==> src/rtl/trk_pkg.sv <==
// trk_pkg: shared types and helpers for target_track_filter.
//   trk_state_e : tracker FSM states (SEARCH=0, ACQ=1, TRACK=2, COAST=3)
//   axis_op_e   : per-frame command from the FSM to each axis filter
//   center12    : box centre from two 12-bit edges, a/2 + b/2
//   clamp12     : clamp a 13-bit signed value into [0, max_v]
package trk_pkg;

  localparam int COORD_W = 12;
  localparam int ERR_W   = 13;

  typedef enum logic [1:0] {
    ST_SEARCH = 2'd0,
    ST_ACQ    = 2'd1,
    ST_TRACK  = 2'd2,
    ST_COAST  = 2'd3
  } trk_state_e;

  // OP_COAST advances by the velocity; OP_LOST does the same and then
  // clears the velocity. Both reduce to a hold without velocity support.
  typedef enum logic [2:0] {
    OP_HOLD   = 3'd0,
    OP_LOAD   = 3'd1,
    OP_UPDATE = 3'd2,
    OP_COAST  = 3'd3,
    OP_LOST   = 3'd4
  } axis_op_e;

  // (a>>1)+(b>>1) is exactly a[11:1]+b[11:1]; max 2047+2047 fits 12 bits.
  function automatic logic [COORD_W-1:0] center12(input logic [COORD_W-1:0] a,
                                                  input logic [COORD_W-1:0] b);
    return (a >> 1) + (b >> 1);
  endfunction

  function automatic logic [COORD_W-1:0] clamp12(input logic signed [ERR_W-1:0] v,
                                                 input logic [COORD_W-1:0]      max_v);
    if (v[ERR_W-1])                  return '0;
    else if (v[COORD_W-1:0] > max_v) return max_v;
    else                             return v[COORD_W-1:0];
  endfunction

endpackage

==> src/rtl/trk_axis_filter.sv <==
// trk_axis_filter: one axis (x or y) of the tracker's smoothed position.
//   clk, rst : clock, synchronous active-high reset
//   i_op     : command for this clock (OP_HOLD on all non-evaluation cycles)
//   i_meas   : measured centre coordinate
//   o_f      : filtered coordinate
//   o_abs_d  : |i_meas - o_f|, used by the FSM for the consistency test
// Optional macro TRK_VELOCITY_EN adds a clipped +/-31 px/frame velocity
// that is applied on each coasted frame.
module trk_axis_filter
  import trk_pkg::*;
#(
  parameter int LIMIT       = 1279,
  parameter int INIT        = 640,
  parameter int ALPHA_SHIFT = 2
) (
  input  logic                   clk,
  input  logic                   rst,
  input  axis_op_e               i_op,
  input  logic [COORD_W-1:0]     i_meas,
  output logic [COORD_W-1:0]     o_f,
  output logic [ERR_W-1:0]       o_abs_d
);

  localparam logic [COORD_W-1:0] P_LIMIT = COORD_W'(LIMIT);
  localparam logic [COORD_W-1:0] P_INIT  = COORD_W'(INIT);

  logic [COORD_W-1:0]      r_f;
  logic [COORD_W-1:0]      w_f_nxt;
  logic signed [ERR_W-1:0] w_d;
  logic signed [ERR_W-1:0] w_step;
  logic signed [ERR_W-1:0] w_sum;

  assign w_d     = $signed({1'b0, i_meas}) - $signed({1'b0, r_f});
  // Arithmetic shift floors negative errors (toward -inf).
  assign w_step  = w_d >>> ALPHA_SHIFT;
  // f + floor(d/2^k) lies between f and meas, so 13 bits never overflow.
  assign w_sum   = $signed({1'b0, r_f}) + w_step;
  assign o_abs_d = w_d[ERR_W-1] ? -w_d : w_d;
  assign o_f     = r_f;

`ifdef TRK_VELOCITY_EN
  logic signed [5:0]       r_v;
  logic signed [5:0]       w_v_nxt;
  logic signed [5:0]       w_v_clip;
  logic signed [ERR_W-1:0] w_coast;

  always_comb begin
    if (w_d > 13'sd31)       w_v_clip = 6'sd31;
    else if (w_d < -13'sd31) w_v_clip = -6'sd31;
    else                     w_v_clip = w_d[5:0];
  end

  assign w_coast = $signed({1'b0, r_f}) + $signed({{7{r_v[5]}}, r_v});
`endif

  always_comb begin
    // NOTE: every combinational output gets a default first so no path
    // through the case leaves it unassigned (which would infer a latch).
    w_f_nxt = r_f;
`ifdef TRK_VELOCITY_EN
    w_v_nxt = r_v;
`endif
    case (i_op)
      OP_LOAD:   w_f_nxt = clamp12($signed({1'b0, i_meas}), P_LIMIT);
      OP_UPDATE: begin
        w_f_nxt = clamp12(w_sum, P_LIMIT);
`ifdef TRK_VELOCITY_EN
        w_v_nxt = w_v_clip;
`endif
      end
`ifdef TRK_VELOCITY_EN
      OP_COAST:  w_f_nxt = clamp12(w_coast, P_LIMIT);
      OP_LOST: begin
        w_f_nxt = clamp12(w_coast, P_LIMIT);
        w_v_nxt = '0;
      end
`endif
      default: ;
    endcase
  end

  always_ff @(posedge clk) begin
    // NOTE: state is written with non-blocking assignments so every
    // register samples pre-edge values regardless of statement order.
    if (rst) begin
      r_f <= P_INIT;
`ifdef TRK_VELOCITY_EN
      r_v <= '0;
`endif
    end else begin
      r_f <= w_f_nxt;
`ifdef TRK_VELOCITY_EN
      r_v <= w_v_nxt;
`endif
    end
  end

endmodule

==> src/rtl/target_track_filter.sv <==
// target_track_filter: per-frame acquire/track/coast/lose tracker that
// smooths the judge stage's box centre and feeds it back as the next
// search centre.
//   clk, rst                 : pixel clock, synchronous active-high reset
//   per_frame_vsync          : rising edge = frame start (tick at cycle T)
//   det_en, det_top/down/left/right : detection, captured at T+1
//   trk_valid                : TRACK or COAST
//   trk_xy                   : {x[23:12], y[11:0]} filtered centre
//   trk_state                : SEARCH=0, ACQ=1, TRACK=2, COAST=3
//   miss_cnt                 : consecutive misses while coasting
// Outputs update on the edge ending T+2.
// Optional macro TRK_VELOCITY_EN: velocity extrapolation while coasting.
module target_track_filter
  import trk_pkg::*;
#(
  parameter int IMG_HDISP   = 1280,
  parameter int IMG_VDISP   = 720,
  parameter int ACQ_FRAMES  = 3,
  parameter int LOST_FRAMES = 8,
  parameter int ALPHA_SHIFT = 2,
  parameter int JUMP_MAX    = 64
) (
  input  logic        clk,
  input  logic        rst,
  input  logic        per_frame_vsync,
  input  logic        det_en,
  input  logic [11:0] det_top,
  input  logic [11:0] det_down,
  input  logic [11:0] det_left,
  input  logic [11:0] det_right,
  output logic        trk_valid,
  output logic [23:0] trk_xy,
  output logic [1:0]  trk_state,
  output logic [3:0]  miss_cnt
);

  localparam logic [3:0]       P_ACQ  = 4'(ACQ_FRAMES);
  localparam logic [3:0]       P_LOST = 4'(LOST_FRAMES);
  localparam logic [ERR_W-1:0] P_JUMP = ERR_W'(JUMP_MAX);

  logic               r_vsync;
  logic               r_armed;
  logic               r_cap_pend;
  logic               r_eval_pend;
  logic               r_det_en;
  logic [11:0]        r_det_top, r_det_down, r_det_left, r_det_right;
  trk_state_e         r_state;
  logic [3:0]         r_acq_cnt;
  logic [3:0]         r_miss_cnt;

  logic               w_tick;
  logic               w_hit;
  logic               w_near;
  logic [COORD_W-1:0] w_cx, w_cy, w_fx, w_fy;
  logic [ERR_W-1:0]   w_abs_dx, w_abs_dy;
  logic [3:0]         w_acq_inc, w_miss_inc;
  trk_state_e         w_state_nxt;
  logic [3:0]         w_acq_nxt, w_miss_nxt;
  axis_op_e           w_op, w_op_q;

  // r_armed stays low until vsync has been seen low after reset, so a
  // vsync already high at reset release never looks like a rising edge.
  assign w_tick = per_frame_vsync & ~r_vsync & r_armed;

  assign w_cx  = center12(r_det_left, r_det_right);
  assign w_cy  = center12(r_det_top, r_det_down);
  assign w_hit = r_det_en & (r_det_left <= r_det_right) & (r_det_top <= r_det_down);
  assign w_near = w_hit & (w_abs_dx <= P_JUMP) & (w_abs_dy <= P_JUMP);

  assign w_acq_inc  = r_acq_cnt + 4'd1;
  assign w_miss_inc = r_miss_cnt + 4'd1;

  always_comb begin
    w_state_nxt = r_state;
    w_acq_nxt   = r_acq_cnt;
    w_miss_nxt  = r_miss_cnt;
    w_op        = OP_HOLD;
    case (r_state)
      ST_SEARCH: if (w_hit) begin
        w_state_nxt = ST_ACQ;
        w_acq_nxt   = 4'd1;
        w_op        = OP_LOAD;
      end
      ST_ACQ: begin
        if (w_near) begin
          w_op      = OP_LOAD;
          w_acq_nxt = w_acq_inc;
          if (w_acq_inc >= P_ACQ) w_state_nxt = ST_TRACK;
        end else if (w_hit) begin
          w_op      = OP_LOAD;
          w_acq_nxt = 4'd1;
        end else begin
          w_state_nxt = ST_SEARCH;
          w_acq_nxt   = 4'd0;
          w_op        = OP_LOST;
        end
      end
      ST_TRACK: begin
        if (w_near) begin
          w_op = OP_UPDATE;
        end else begin
          w_state_nxt = ST_COAST;
          w_miss_nxt  = 4'd1;
        end
      end
      ST_COAST: begin
        if (w_near) begin
          w_state_nxt = ST_TRACK;
          w_miss_nxt  = 4'd0;
          w_op        = OP_UPDATE;
        end else if (w_miss_inc >= P_LOST) begin
          w_state_nxt = ST_SEARCH;
          w_miss_nxt  = 4'd0;
          w_acq_nxt   = 4'd0;
          w_op        = OP_LOST;
        end else begin
          w_miss_nxt  = w_miss_inc;
          w_op        = OP_COAST;
        end
      end
      default: w_state_nxt = ST_SEARCH;
    endcase
  end

  // Filters only move on the evaluation cycle (T+2).
  assign w_op_q = r_eval_pend ? w_op : OP_HOLD;

  always_ff @(posedge clk) begin
    if (rst) begin
      r_vsync     <= 1'b0;
      r_armed     <= 1'b0;
      r_cap_pend  <= 1'b0;
      r_eval_pend <= 1'b0;
      r_det_en    <= 1'b0;
      r_det_top   <= '0;
      r_det_down  <= '0;
      r_det_left  <= '0;
      r_det_right <= '0;
      r_state     <= ST_SEARCH;
      r_acq_cnt   <= '0;
      r_miss_cnt  <= '0;
    end else begin
      r_vsync     <= per_frame_vsync;
      r_armed     <= r_armed | ~per_frame_vsync;
      r_cap_pend  <= w_tick;
      // A new tick restarts the pipeline and drops any pending evaluation.
      r_eval_pend <= r_cap_pend & ~w_tick;
      if (r_cap_pend) begin
        r_det_en    <= det_en;
        r_det_top   <= det_top;
        r_det_down  <= det_down;
        r_det_left  <= det_left;
        r_det_right <= det_right;
      end
      if (r_eval_pend) begin
        r_state    <= w_state_nxt;
        r_acq_cnt  <= w_acq_nxt;
        r_miss_cnt <= w_miss_nxt;
      end
    end
  end

  trk_axis_filter #(
    .LIMIT(IMG_HDISP - 1), .INIT(IMG_HDISP / 2), .ALPHA_SHIFT(ALPHA_SHIFT)
  ) u_x (
    .clk(clk), .rst(rst), .i_op(w_op_q), .i_meas(w_cx),
    .o_f(w_fx), .o_abs_d(w_abs_dx)
  );

  trk_axis_filter #(
    .LIMIT(IMG_VDISP - 1), .INIT(IMG_VDISP / 2), .ALPHA_SHIFT(ALPHA_SHIFT)
  ) u_y (
    .clk(clk), .rst(rst), .i_op(w_op_q), .i_meas(w_cy),
    .o_f(w_fy), .o_abs_d(w_abs_dy)
  );

  assign trk_state = r_state;
  assign trk_valid = (r_state == ST_TRACK) || (r_state == ST_COAST);
  assign trk_xy    = {w_fx, w_fy};
  assign miss_cnt  = r_miss_cnt;

endmodule

==> config.mk <==
export PLATFORM = ihp-sg13g2
export DESIGN_NAME = target_track_filter
export DESIGN_NICKNAME = d
export VERILOG_FILES = /design/src/rtl/trk_pkg.sv /design/src/rtl/trk_axis_filter.sv /design/src/rtl/target_track_filter.sv
export SDC_FILE = /design/constraint.sdc
export NUM_CORES = 1
export LEC_CHECK = 0
export BUFFER_PORTS_ARGS = -buffer_cell sg13g2_buf_2
export CAP_MARGIN = 10
export CELL_PAD_IN_SITES_DETAIL_PLACEMENT = 2
export CELL_PAD_IN_SITES_GLOBAL_PLACEMENT = 2
export CORE_UTILIZATION = 39
export CTS_CLUSTER_DIAMETER = 120
export DETAILED_ROUTE_END_ITERATION = 12
export PLACE_DENSITY_LB_ADDON = 0.1
export SLEW_MARGIN = 15
export SYNTH_ARGS = -nofsm -noshare
export SYNTH_HDL_FRONTEND = slang
export SYNTH_HIERARCHICAL = 1
export SYNTH_SLANG_ARGS = --single-unit
==> constraint.sdc <==
create_clock -name clk -period 5.45 [get_ports clk]
set_clock_uncertainty 0.1 [all_clocks]
set_input_delay 0.2725 -clock clk [delete_from_list [all_inputs] [get_ports clk]]
set_output_delay 0.2725 -clock clk [all_outputs]
set_load 0.05 [all_outputs]
==> summary.md, run 1 <==
| Metric | Value |
|---|---|
| Die Y | `248.0 µm` |
| WHS Path Cells | `3` |
| Metal3 wire length | `22.16 mm` |
| Seq/Total Area, Yosys | `22.97%` |
| Synth warn | `5` |
| Worst slew pin tran | `0.4767 ns` |
| Synth Instances | `1460` |
| Clk root buf | `buf_8` |
| Synth cell types | `46` |
| DR vias | `10430` |
| Post-DR wirelength/cell | `29.07 µm` |
| Fill cells | `3173` |
| GP Congestion | `0.5136` |
| Total overflow reported by the global router | `0` |
| First-pass GRT wire length | `75.51 mm` |
| Core Area | `44210 µm²` |
| Hold Path Origin | `det_right[10]` |
| Worst Setup Path Type | `reg2reg` |
| Fin crit share | `93.24%` |
| Syn Area/Cell | `12.12 µm²` |
| DR DRC count | `0` |
| RR Startpoint | `r_det_down[2]$_SDFFE_PP0P_` |
| Layout net count | `1707` |
| Starting density of the core | `40.04%` |
| Max_slew headroom | `80.99%` |
| Total power | `1.785 mW` |
| Initial antenna violation count | `0` |
| Slowest-stage cell, CP | `a221oi_1` |
| Routed wire length | `48.44 mm` |
| CP peak stage delay | `0.25 ns` |
| VDD IR max | `0.004141 V` |
| Worst min path class | `in2reg` |
| Fin. max-slew vios | `0` |
| Share of post-route cells with drive strength above 1 | `9.484%` |
| Status | `finished, violations left` |
| Metal4 wire len | `888 µm` |
| Pin count of the biggest net entering global routing | `17` |
| Period minus WS final | `5.082 ns` |
| CTS tree | `built` |
| Failing checks | `max-fanout violations` |
| Kind of end point of the critical path | `flip-flop` |
| Number of CTS-inserted buffers | `17` |
| Max Freq | `196.8 MHz` |
| P_leak | `1566 nW` |
| Util after Layout | `44.29%` |
| Crit Reg-Reg Endpoint | `u_x/o_f[2]$_SDFFE_PP0P_` |
| Row cnt | `55` |
| DRT Pass-1 Iters | `4` |
| Worst setup SP type | `flip-flop` |
| Most frequent cells in the layout | `159 x nand2_1, 149 x a21oi_1, 126 x buf_1` |
| Hold_ws | `0.04180 ns` |
| Crit Path Max Fanout | `8` |
| Post-Route Setup TNS | `0 ns` |
| Clock sink total | `83` |
| N_taps | `0` |
| GR Util All Layers | `10.26%` |
| Hold Path End | `r_det_right[10]$_SDFFE_PP0P_` |
| Antenna-violating nets left | `0` |
| Req. time, crit path | `5.54 ns` |
| Clock-pin transition on the worst setup and hold timing paths | `0.03 ns` |
| Worst skew pair latency | `0.31 ns` |
| Worst R2R Setup Slack | `0.37 ns` |
| Setup Viol. Count Final | `0` |
| Critical path arrival | `5.17 ns` |
| Clock Tree Buf Depth | `2` |
| Port bufs | `78` |
| Synth Register Bits | `83` |
| R2R depth | `36` |
| Max-fanout violation count | `1` |
| Commonest non-fill, non-tap cell in the layout | `nand2_1` |
| Max H-tree Level | `4` |
| Layout area overhead | `10.62%` |
| Vias per cell | `6.258` |
| Starting DRT DRC Count | `666` |
| Die X | `248.0 µm` |
| Final Hold Viols | `0` |
| Ant. Diodes | `0` |
| Dpl hpwl | `38.60 mm` |
| Power Density | `91.16 nW/µm²` |
| Vias in the first global route | `11180` |
| Metal2 WL | `25.38 mm` |
| Max-Cap Viols | `0` |
| Die ar. | `61530 µm²` |
| Combined area of all synthesized cells | `17700 µm²` |
| I/O pin cnt | `83` |
## synthesized netlist by cell type, drive strengths merged
master	instances	area share [%]
tielo	3	0.12
nor4	19	1.4
and4	5	0.44
and3	13	0.93
or3	14	1.0
a21o	31	2.2
or2	16	0.85
dfrbpq	83	23
xor2	32	2.6
nand2b	114	6.0
a22oi	18	1.1
nand4	32	2.0
tiehi	3	0.12
xnor2	88	7.2
dlygate4sd2	2	0.16
inv	52	1.6
and2	35	1.8
o21ai	122	6.3
a221oi	44	3.6
nor3	43	2.2
nor2	119	5.0
mux2	13	1.3
nand3b	10	0.72
buf	123	7.8
or4	5	0.41
nand3	59	3.0
a21oi	155	8.1
nand2	161	6.6
nor2b	46	2.4
## sequential cells by signal (all words and copies together) (netlist names), 2 cells and up
signal and count:
trk_state 2, u_y/o_f 10, r_acq_cnt 4, r_det_right 12, r_det_left 12, u_x/o_f 11, r_det_down 12, r_det_top 12
miss_cnt 3
## stage by stage
step                      instance area, µm²  cells  setup WS (ns)
after global routing                   19580   1666       -0.08478
final                                  19580   1666         0.3683
after global placement                 18310   1593         0.1463
after CTS                              19210   1631        0.02404
after floorplan                        18300   1543         0.6821
after detailed placement               18310   1593        -0.1401
## worst max path at each step
stage,from,endpoint,slack [ns],cells after the start
after floorplan,r_det_top[2]$_SDFFE_PP0P_,u_x/o_f[2]$_SDFFE_PP0P_,0.68,39
after global placement,r_det_right[1]$_SDFFE_PP0P_,u_x/o_f[2]$_SDFFE_PP0P_,0.15,34
after detailed placement,r_det_right[1]$_SDFFE_PP0P_,u_x/o_f[2]$_SDFFE_PP0P_,-0.14,35
after CTS,r_det_right[3]$_SDFFE_PP0P_,u_y/o_f[4]$_SDFFE_PP0P_,0.02,35
after global routing,r_det_down[2]$_SDFFE_PP0P_,u_x/o_f[2]$_SDFFE_PP0P_,-0.08,36
final,r_det_down[2]$_SDFFE_PP0P_,u_x/o_f[2]$_SDFFE_PP0P_,0.37,36
## area by class of cell
| class | instances | area (µm²) | share of cell area (%) |
|---|---|---|---|
| Clock buffer | 17 | 749.3 | 3.827 |
| Inverter | 52 | 290.3 | 1.483 |
| Sequential cell | 83 | 4068 | 20.77 |
| Timing Repair Buffer | 218 | 1791 | 9.146 |
| Tie cell | 89 | 645.9 | 3.299 |
| Multi-Input combinational cell | 1194 | 11970 | 61.11 |
| Clock inverter | 13 | 70.76 | 0.3614 |
## routing by layer
metal | track usage [%] | up-vias | part of all wire, %
Metal1 | - | 5383 | -
Metal2 | 24.75 | 4885 | 52
Metal3 | 17.03 | 155 | 46
Metal4 | 0 | 2 | 1.8
Metal5 | 0 | - | 0.0083
## what timing repair did
action / CTS / global route
endpoints found under the setup margin: 20 / 21
gates resized for setup: 0 / 21
hold buffers: 1 / 0
setup buffers: 7 / 35
pin swaps: 4 / 16
endpoints found under the hold margin: 1 / 0
## worst max-delay path: cells and delay by family, from the launching register on
kind | cells | cell delay [ns]
xor gates and xnor gates | 2 | 0.29
AOI/OAI and AO/OA | 12 | 1.72
and+or+nand+nor | 16 | 1.93
buffers and inverters | 6 | 0.69
DFF | 1 | 0.24
## kinds of logic after synthesis
logic type / share of synthesized area [%]
AO/OA/AOI/OAI: 21.27
AND/OR/NAND/NOR: 34.77
multiplexers: 1.343
other: 0.2460
buffers and inverters: 9.564
flip-flops: 22.97
XOR/XNOR: 9.840
## power by group
part	switching, mW	internal [mW]	total (mW)
Sequential	0.00903	0.830	0.839
Combinational	0.163	0.103	0.266
Clock	0.231	0.447	0.679
Note: power is estimated with default switching activity, not from simulation.
==> run 2, diff against run 1 <==
Settings changed: HOLD_SLACK_MARGIN set to 0.05, SLEW_MARGIN 15 to unset, SYNTH_HIERARCHICAL 1 to unset.
==> summary.md, run 2 <==
| Metric | Value |
|---|---|
| Metal2 WL | `24.74 mm (-2.5%)` |
| I/O pin cnt | `83 (unchanged)` |
| Cell with the most instances after synthesis | `nand2_1` |
| Number of CTS-inserted buffers | `17 (unchanged)` |
| Worst min path class | `in2reg` |
| Metal3 wire length | `24.88 mm (+12%)` |
| Hold Path End | `r_det_top[1]$_SDFFE_PP0P_` |
| Synth top area share | `22.44% (-0.53 points)` |
| Worst Slack Setup Final | `1.076 ns (+0.7081 ns)` |
| Clock Tree Buf Depth | `2 (unchanged)` |
| Crit Reg-Reg Endpoint | `u_y.o_f[5]$_SDFFE_PP1P_` |
| Clock power frac | `39.7% (+1.6 points)` |
| Worst slew pin tran | `0.5063 ns (+0.02962 ns)` |
| Starting density of the core | `39.80% (-0.24 points)` |
| Critical path arrival | `4.46 ns (-0.71 ns)` |
| Worst setup SP type | `flip-flop` |
| GR Util All Layers | `10.67% (+0.41 points)` |
| Max-fanout violation count | `1 (unchanged)` |
| Switch share | `21.58% (-1.0 points)` |
| Failing checks | `max-fanout violations` |
| Share of post-route cells with drive strength above 1 | `7.164% (-2.3 points)` |
| Critical-path cell list | `a22oi_1 > o21ai_1 > a221oi_1 > buf_1 > a21oi_2 > xnor2_1 > a221oi_1 > a22oi_1 > buf_1 > o21ai_1 > nand3_1 > nand2_2 > and3_1 > a22oi_1 > nor4_2 > buf_1 > and4_1 > nor2b_2 > a21o_1` |
| Dpl hpwl | `39.69 mm (+2.8%)` |
| Ranking of synthesized cells by area | `dfrbpq_1 22%, a21oi_1 6.9%, o21ai_1 6.3%, xnor2_1 6.1%, nand2_1 5.9%` |
| Clock-pin transition on the worst setup and hold timing paths | `0.03 ns (about the same)` |
| Final Hold Viols | `0 (unchanged)` |
| Die X | `250.5 µm (+1.0%)` |
| N_taps | `0 (unchanged)` |
| Commonest non-fill, non-tap cell in the layout | `nand2_1` |
| Synth Instances | `1504 (+3.0%)` |
| RSZ-0062 raised after global routing | `no` |
| XOR/XNOR share of the synthesized area | `7.771% (-2.1 points)` |
| Simple-Gate Fraction of Synth Area | `34.87% (+0.10 points)` |
| Setup Viol. Count Final | `0 (unchanged)` |
| Hold Path Origin | `det_top[1]` |
| WHS Path Cells | `3 (unchanged)` |
| Layout net count | `1702 (-0.29%)` |
| Port bufs | `78 (unchanged)` |
| Seq/Total Area, Yosys | `22.44% (-0.53 points)` |
| Buf/Inv on CP | `3 (-3)` |
| Max-Cap Viols | `0 (unchanged)` |
| Starting DRT DRC Count | `480 (-28%)` |
| Synth cell types | `37 (-20%)` |
| Top Family by Delay on Critical Path | `compound AO/OA/AOI/OAI gates` |
| Worst skew pair latency | `0.31 ns (about the same)` |
| Clk root buf | `buf_8` |
| Period minus WS final | `4.374 ns (-0.7081 ns)` |
| Fill cells | `3189 (+0.50%)` |
| Power Density | `87.19 nW/µm² (-4.4%)` |
| Multiplexer share of the synthesized area | `1.102% (-0.24 points)` |
| Syn Area/Cell | `12.05 µm² (-0.64%)` |
| Status | `finished, violations left` |
| Routed wire length | `50.38 mm (+4.0%)` |
| Metal4 wire len | `768 µm (-14%)` |
| Post-CTS Setup Inserts | `0 (-7)` |
| Vias per cell | `6.502 (+3.9%)` |
| Max H-tree Level | `4 (unchanged)` |
| Die ar. | `62770 µm² (+2.0%)` |
| Antenna-violating nets left | `0 (unchanged)` |
| Worst R2R Setup Slack | `1.08 ns (+0.71 ns)` |
| Max Freq | `228.6 MHz (+16%)` |
| Post-synth top cells | `147 x nand2_1, 138 x a21oi_1, 125 x o21ai_1` |
| Clock sink total | `83 (unchanged)` |
| Total overflow reported by the global router | `0 (unchanged)` |
| Most frequent cells in the layout | `147 x nand2_1, 138 x a21oi_1, 125 x o21ai_1` |
| Post-DR wirelength/cell | `30.33 µm (+4.3%)` |
| Compound-cell area share of the yosys netlist | `23.14% (+1.9 points)` |
| DR DRC count | `0 (unchanged)` |
| R2R depth | `19 (-47%)` |
| Int Power | `1.367 mW (-0.93%)` |
| Core Area | `45520 µm² (+3.0%)` |
| Max_slew headroom | `79.81% (-1.2 points)` |
| Sequential power share | `48.1% (+1.1 points)` |
| Combinational share of power | `12.2% (-2.7 points)` |
| Largest family of logic cells by synthesized area | `simple AND/OR/NAND/NOR gates` |
| VDD IR max | `0.002875 V (-31%)` |
| CTS resizes | `0 (unchanged)` |
| Synth Register Bits | `83 (unchanged)` |
| Place WS | `1.219 ns (+1.359 ns)` |
| Kind of end point of the critical path | `flip-flop` |
| Net switching power of the design | `0.3767 mW (-6.6%)` |
| Post-Route Setup TNS | `0 ns (unchanged)` |
| Die Y | `250.5 µm (+1.0%)` |
| RR Startpoint | `r_det_down[2]$_SDFFE_PP0P_` |
| Crit Path Max Fanout | `8 (unchanged)` |
| Initial antenna violation count | `0 (unchanged)` |
| Area leader, netlist | `dfrbpq_1` |
| CTS tree | `built` |
| Primary FF master, synth | `dfrbpq_1` |
| Pin count of the biggest net entering global routing | `17 (unchanged)` |
| Combined area of all synthesized cells | `18120 µm² (+2.4%)` |
| Synth warn | `1 (-4)` |
| Vias in the first global route | `11770 (+5.3%)` |
| Row cnt | `56 (+1.8%)` |
| P_leak | `1641 nW (+4.8%)` |
| DRT Pass-1 Iters | `5 (+1)` |
| Layout area overhead | `10.49%` |
| Ant. Diodes | `0 (unchanged)` |
| Worst Setup Path Type | `reg2reg` |
| CP peak stage delay | `0.32 ns (+0.07 ns)` |
| Req. time, crit path | `5.54 ns (about the same)` |
| Fin crit share | `80.25% (-13 points)` |
| Slowest-stage cell, CP | `o21ai_1` |
| First-pass GRT wire length | `79.12 mm (+4.8%)` |
| Fin. max-slew vios | `0 (unchanged)` |
| GP Congestion | `0.4952 (-3.6%)` |
| DR vias | `10800 (+3.6%)` |
-- run 2: changes by cell type after synthesis, sizes merged, moves of 11 or more --
| cell | before | now |
|---|---|---|
| xor2 | 32 | 21 |
| nor2b | 46 | 27 |
| nand2b | 114 | 76 |
| a22oi | 18 | 31 |
| xnor2 | 88 | 76 |
| buf | 123 | 167 |
| nor2 | 119 | 102 |
| and2 | 35 | 53 |
| nand3b | 10 | 21 |
| a21o | 31 | 47 |
-- run 2: metrics by stage --
step / util (%) / cells / power [mW] / instance area, µm² / hold slack (ns)
final: 43.98 / 1661 / 1.745 / 20020 / 0.07400
after CTS: 43.98 / 1661 / 1.754 / 20020 / 0.05358
after detailed placement: 40.49 / 1584 / 1.034 / 18430 / 0.1576
after floorplan: - / 1589 / 0.9866 / 18740 / 0.1365
after global routing: 43.98 / 1661 / 1.809 / 20020 / 0.05095
after global placement: 40.49 / 1584 / 1.028 / 18430 / 0.1521
-- run 2: repair_timing --
action                     4_1_cts  5_1_grt
hold endpoints to repair        50        0
setup endpoints to repair        0        0
hold buffers                    47        0
-- run 2: cell families after synthesis --
logic type | after synthesis
DFF | 83
muxes | 11
buffers and inverters | 222
xor gates and xnor gates | 97
and+or+nand+nor | 688
AOI/OAI and AO/OA | 401
other | 2
-- run 2: worst min-delay path: stages --
cell     delay, ns
buf_2         0.06
nand2_1       0.05
a21oi_1       0.06
-- run 2: worst max path at each step --
| stage | cells past startpoint | endpoint | startpoint | slack (ns) |
|---|---|---|---|---|
| final | 19 | u_y.o_f[5]$_SDFFE_PP1P_ | r_det_down[2]$_SDFFE_PP0P_ | 1.08 |
| after CTS | 20 | u_y.o_f[5]$_SDFFE_PP1P_ | r_det_right[2]$_SDFFE_PP0P_ | 1.17 |
| after global routing | 19 | u_y.o_f[5]$_SDFFE_PP1P_ | r_det_top[2]$_SDFFE_PP0P_ | 0.69 |
| after floorplan | 21 | r_acq_cnt[0]$_SDFFE_PP0P_ | u_x.o_f[0]$_SDFFE_PP0P_ | 2.25 |
| after global placement | 18 | u_y.o_f[5]$_SDFFE_PP1P_ | r_det_right[2]$_SDFFE_PP0P_ | 1.39 |
| after detailed placement | 19 | u_y.o_f[5]$_SDFFE_PP1P_ | r_det_down[2]$_SDFFE_PP0P_ | 1.22 |
-- run 2: area by class of cell --
cell class / count / area (µm²) / share of cell area, %
clock buffers: 17 / 749.3 / 3.743
flip-flops and latches: 83 / 4066 / 20.31
inverters: 55 / 299.4 / 1.495
clock inverters: 13 / 70.76 / 0.3535
multi-input cells: 1197 / 12120 / 60.53
tie cells: 87 / 631.4 / 3.154
repair buffers: 209 / 2085 / 10.41
-- run 2: power groups by stage --
stage	combinational, mW	clock (mW)	sequential, mW
after global placement	0.182	0	0.847
after CTS	0.209	0.705	0.839
after floorplan	0.147	0	0.840
final	0.213	0.693	0.839
after global routing	0.235	0.733	0.840
after detailed placement	0.187	0	0.847
-- run 2: per-layer routing --
layer / vias to the layer above / global-route usage [%] / share of wire (%)
Metal5: - / 0 / 0.0060
Metal4: 2 / 0 / 1.5
Metal3: 133 / 18.91 / 49
Metal2: 5162 / 24.17 / 49
Metal1: 5503 / - / -
==> run 3, diff against run 2 <==
Clock period 5.45 ns to 4.49 ns, I/O delays scaled along.
==> summary.md, run 3 (synthesis gave the netlist of run 2 again) <==
| Metric | Value |
|---|---|
| Most used cell, CP | `buf_1` |
| DR vias | `10800 (+0.028%)` |
| Share of post-route cells with drive strength above 1 | `7.313% (+0.15 points)` |
| Core Area | `45520 µm² (unchanged)` |
| Clock-pin transition on the worst setup and hold timing paths | `0.03 ns (about the same)` |
| First-pass GRT wire length | `80.01 mm (+1.1%)` |
| RSZ-0062 raised after global routing | `no` |
| Final Hold Viols | `0 (unchanged)` |
| R2R depth | `21 (+2)` |
| DR DRC count | `0 (unchanged)` |
| Vias in the first global route | `11690 (-0.63%)` |
| Top Family by Delay on Critical Path | `compound AO/OA/AOI/OAI gates` |
| Crit Reg-Reg Endpoint | `u_y.o_f[4]$_SDFFE_PP0P_` |
| Buf/Inv on CP | `5 (+2)` |
| Failing checks | `max-fanout violations` |
| Max-fanout violation count | `1 (unchanged)` |
| Routed wire length | `50.87 mm (+0.97%)` |
| GP Congestion | `0.5053 (+2.0%)` |
| Vias per cell | `6.423 (-1.2%)` |
| Util after Layout | `44.39% (+0.41 points)` |
| Worst min path class | `in2reg` |
| N_taps | `0 (unchanged)` |
| CTS tree | `built` |
| Period minus WS final | `4.120 ns (-0.2540 ns)` |
| Commonest non-fill, non-tap cell in the layout | `nand2_1` |
| Max H-tree Level | `4 (unchanged)` |
| Total overflow reported by the global router | `0 (unchanged)` |
| Die Y | `250.5 µm (unchanged)` |
| Post-DR wirelength/cell | `30.25 µm (-0.29%)` |
| Most frequent cells in the layout | `147 x nand2_1, 138 x a21oi_1, 125 x o21ai_1` |
| Crit Path Max Fanout | `8 (unchanged)` |
| RR Startpoint | `r_det_right[2]$_SDFFE_PP0P_` |
| Critical path arrival | `4.20 ns (-0.26 ns)` |
| Worst R2R Setup Slack | `0.37 ns (-0.71 ns)` |
| Port bufs | `78 (unchanged)` |
| Number of CTS-inserted buffers | `17 (unchanged)` |
| Worst Setup Path Type | `reg2reg` |
| Max_slew headroom | `79.24% (-0.57 points)` |
| Max Freq | `242.7 MHz (+6.2%)` |
| Max-Cap Viols | `0 (unchanged)` |
| Kind of end point of the critical path | `flip-flop` |
| Clock Tree Buf Depth | `2 (unchanged)` |
| Worst slew pin tran | `0.5206 ns (+0.01430 ns)` |
| Hold Path Origin | `rst` |
| Critical-path cell list | `buf_1 > a22oi_1 > o21ai_1 > buf_1 > and3_1 > o21ai_1 > a21o_1 > a22oi_1 > a21oi_2 > or4_1 > a21oi_2 > a21o_1 > nand3_1 > buf_1 > a21oi_1 > nand3_1 > buf_1 > buf_1 > a21oi_1 > or3_1 > a21oi_1` |
| Power Density | `104.5 nW/µm² (+20%)` |
| Worst setup SP type | `flip-flop` |
| Worst skew pair latency | `0.30 ns (about the same)` |
| Post-Route Setup TNS | `0 ns (unchanged)` |
| Clk root buf | `buf_8` |
| Layout net count | `1723 (+1.2%)` |
| Starting density of the core | `39.80% (unchanged)` |
| Die ar. | `62770 µm² (unchanged)` |
| Antenna-violating nets left | `0 (unchanged)` |
| VDD IR max | `0.004681 V (+63%)` |
| CP peak stage delay | `0.31 ns (about the same)` |
| P_leak | `1629 nW (-0.73%)` |
| Req. time, crit path | `4.57 ns (-0.97 ns)` |
| GR Util All Layers | `10.75% (+0.077 points)` |
| Starting DRT DRC Count | `509 (+6.0%)` |
| DRT Pass-1 Iters | `5 (unchanged)` |
| Row cnt | `56 (unchanged)` |
| Setup Viol. Count Final | `0 (unchanged)` |
| Dpl hpwl | `39.87 mm (+0.46%)` |
| Layout area overhead | `11.53%` |
| I/O pin cnt | `83 (unchanged)` |
| Ant. Diodes | `0 (unchanged)` |
| Slowest-stage cell, CP | `o21ai_1` |
| Die X | `250.5 µm (unchanged)` |
| Fin crit share | `91.75% (+12 points)` |
| Hold Path End | `u_x.o_f[8]$_SDFFE_PP0P_` |
| Initial antenna violation count | `0 (unchanged)` |
| Fin. max-slew vios | `0 (unchanged)` |
| Pin count of the biggest net entering global routing | `17 (unchanged)` |
| Status | `finished, violations left` |
| WHS Path Cells | `3 (unchanged)` |
| Clock sink total | `83 (unchanged)` |
[run 3: layer usage]
metal / up-vias / track usage, % / routed length (µm)
Metal5: - / 0 / 15
Metal4: 2 / 0 / 705
Metal3: 140 / 18.98 / 24910
Metal2: 5121 / 24.43 / 25250
Metal1: 5540 / - / -
[run 3: where the power goes]
part           switching, mW  internal, mW  total [mW]
Combinational          0.149         0.112       0.261
Sequential            0.0119          1.01        1.02
Clock                  0.287         0.542       0.830
Total                  0.447          1.66        2.11
[run 3: layout make-up]
cell class	count	area (µm²)
inverters	55	299.4
tie cells	87	631.4
repair buffers	230	2272
fillers	3194	25310
multi-input cells	1197	12120
clock buffers	17	749.3
clock inverters	13	70.76
flip-flops and latches	83	4066
[run 3: tightest hold or removal path, delay by kind of cell]
family                 cells  cell delay, ns
buffers and inverters      1            0.12
AND/OR/NAND/NOR            1            0.11
AO/OA/AOI/OAI              1            0.03
[run 3: through the flow]
stage	hold WS (ns)	cell area, µm²	std cells	setup slack [ns]	power (mW)
after floorplan	0.1365	18740	1589	1.288	1.198
after global placement	0.1527	18450	1586	0.4019	1.247
after detailed placement	0.1581	18450	1586	0.2927	1.254
after CTS	0.09228	20080	1666	0.2707	2.118
after global routing	0.09726	20210	1682	0.001942	2.188
final	0.1089	20210	1682	0.3704	2.111
[run 3: repair_timing]
action                                  in CTS  in global routing
setup buffers                                0                 16
endpoints found under the hold margin       52                  0
hold buffers                                50                  0
endpoints found under the setup margin       0                 29
gates resized for setup                      0                  0
[run 3: how the worst max path moves through the flow]
stage                     slack (ns)                   endpoint  cells after the start                         from
final                           0.37    u_y.o_f[4]$_SDFFE_PP0P_                     21  r_det_right[2]$_SDFFE_PP0P_
after global routing           0.002    u_y.o_f[4]$_SDFFE_PP0P_                     19   r_det_down[2]$_SDFFE_PP0P_
after CTS                       0.27    u_x.o_f[7]$_SDFFE_PP1P_                     18  r_det_right[2]$_SDFFE_PP0P_
after detailed placement        0.29    u_x.o_f[7]$_SDFFE_PP1P_                     18  r_det_right[2]$_SDFFE_PP0P_
after global placement          0.40    u_y.o_f[5]$_SDFFE_PP1P_                     17  r_det_right[2]$_SDFFE_PP0P_
after floorplan                 1.29  r_acq_cnt[0]$_SDFFE_PP0P_                     21      u_x.o_f[0]$_SDFFE_PP0P_
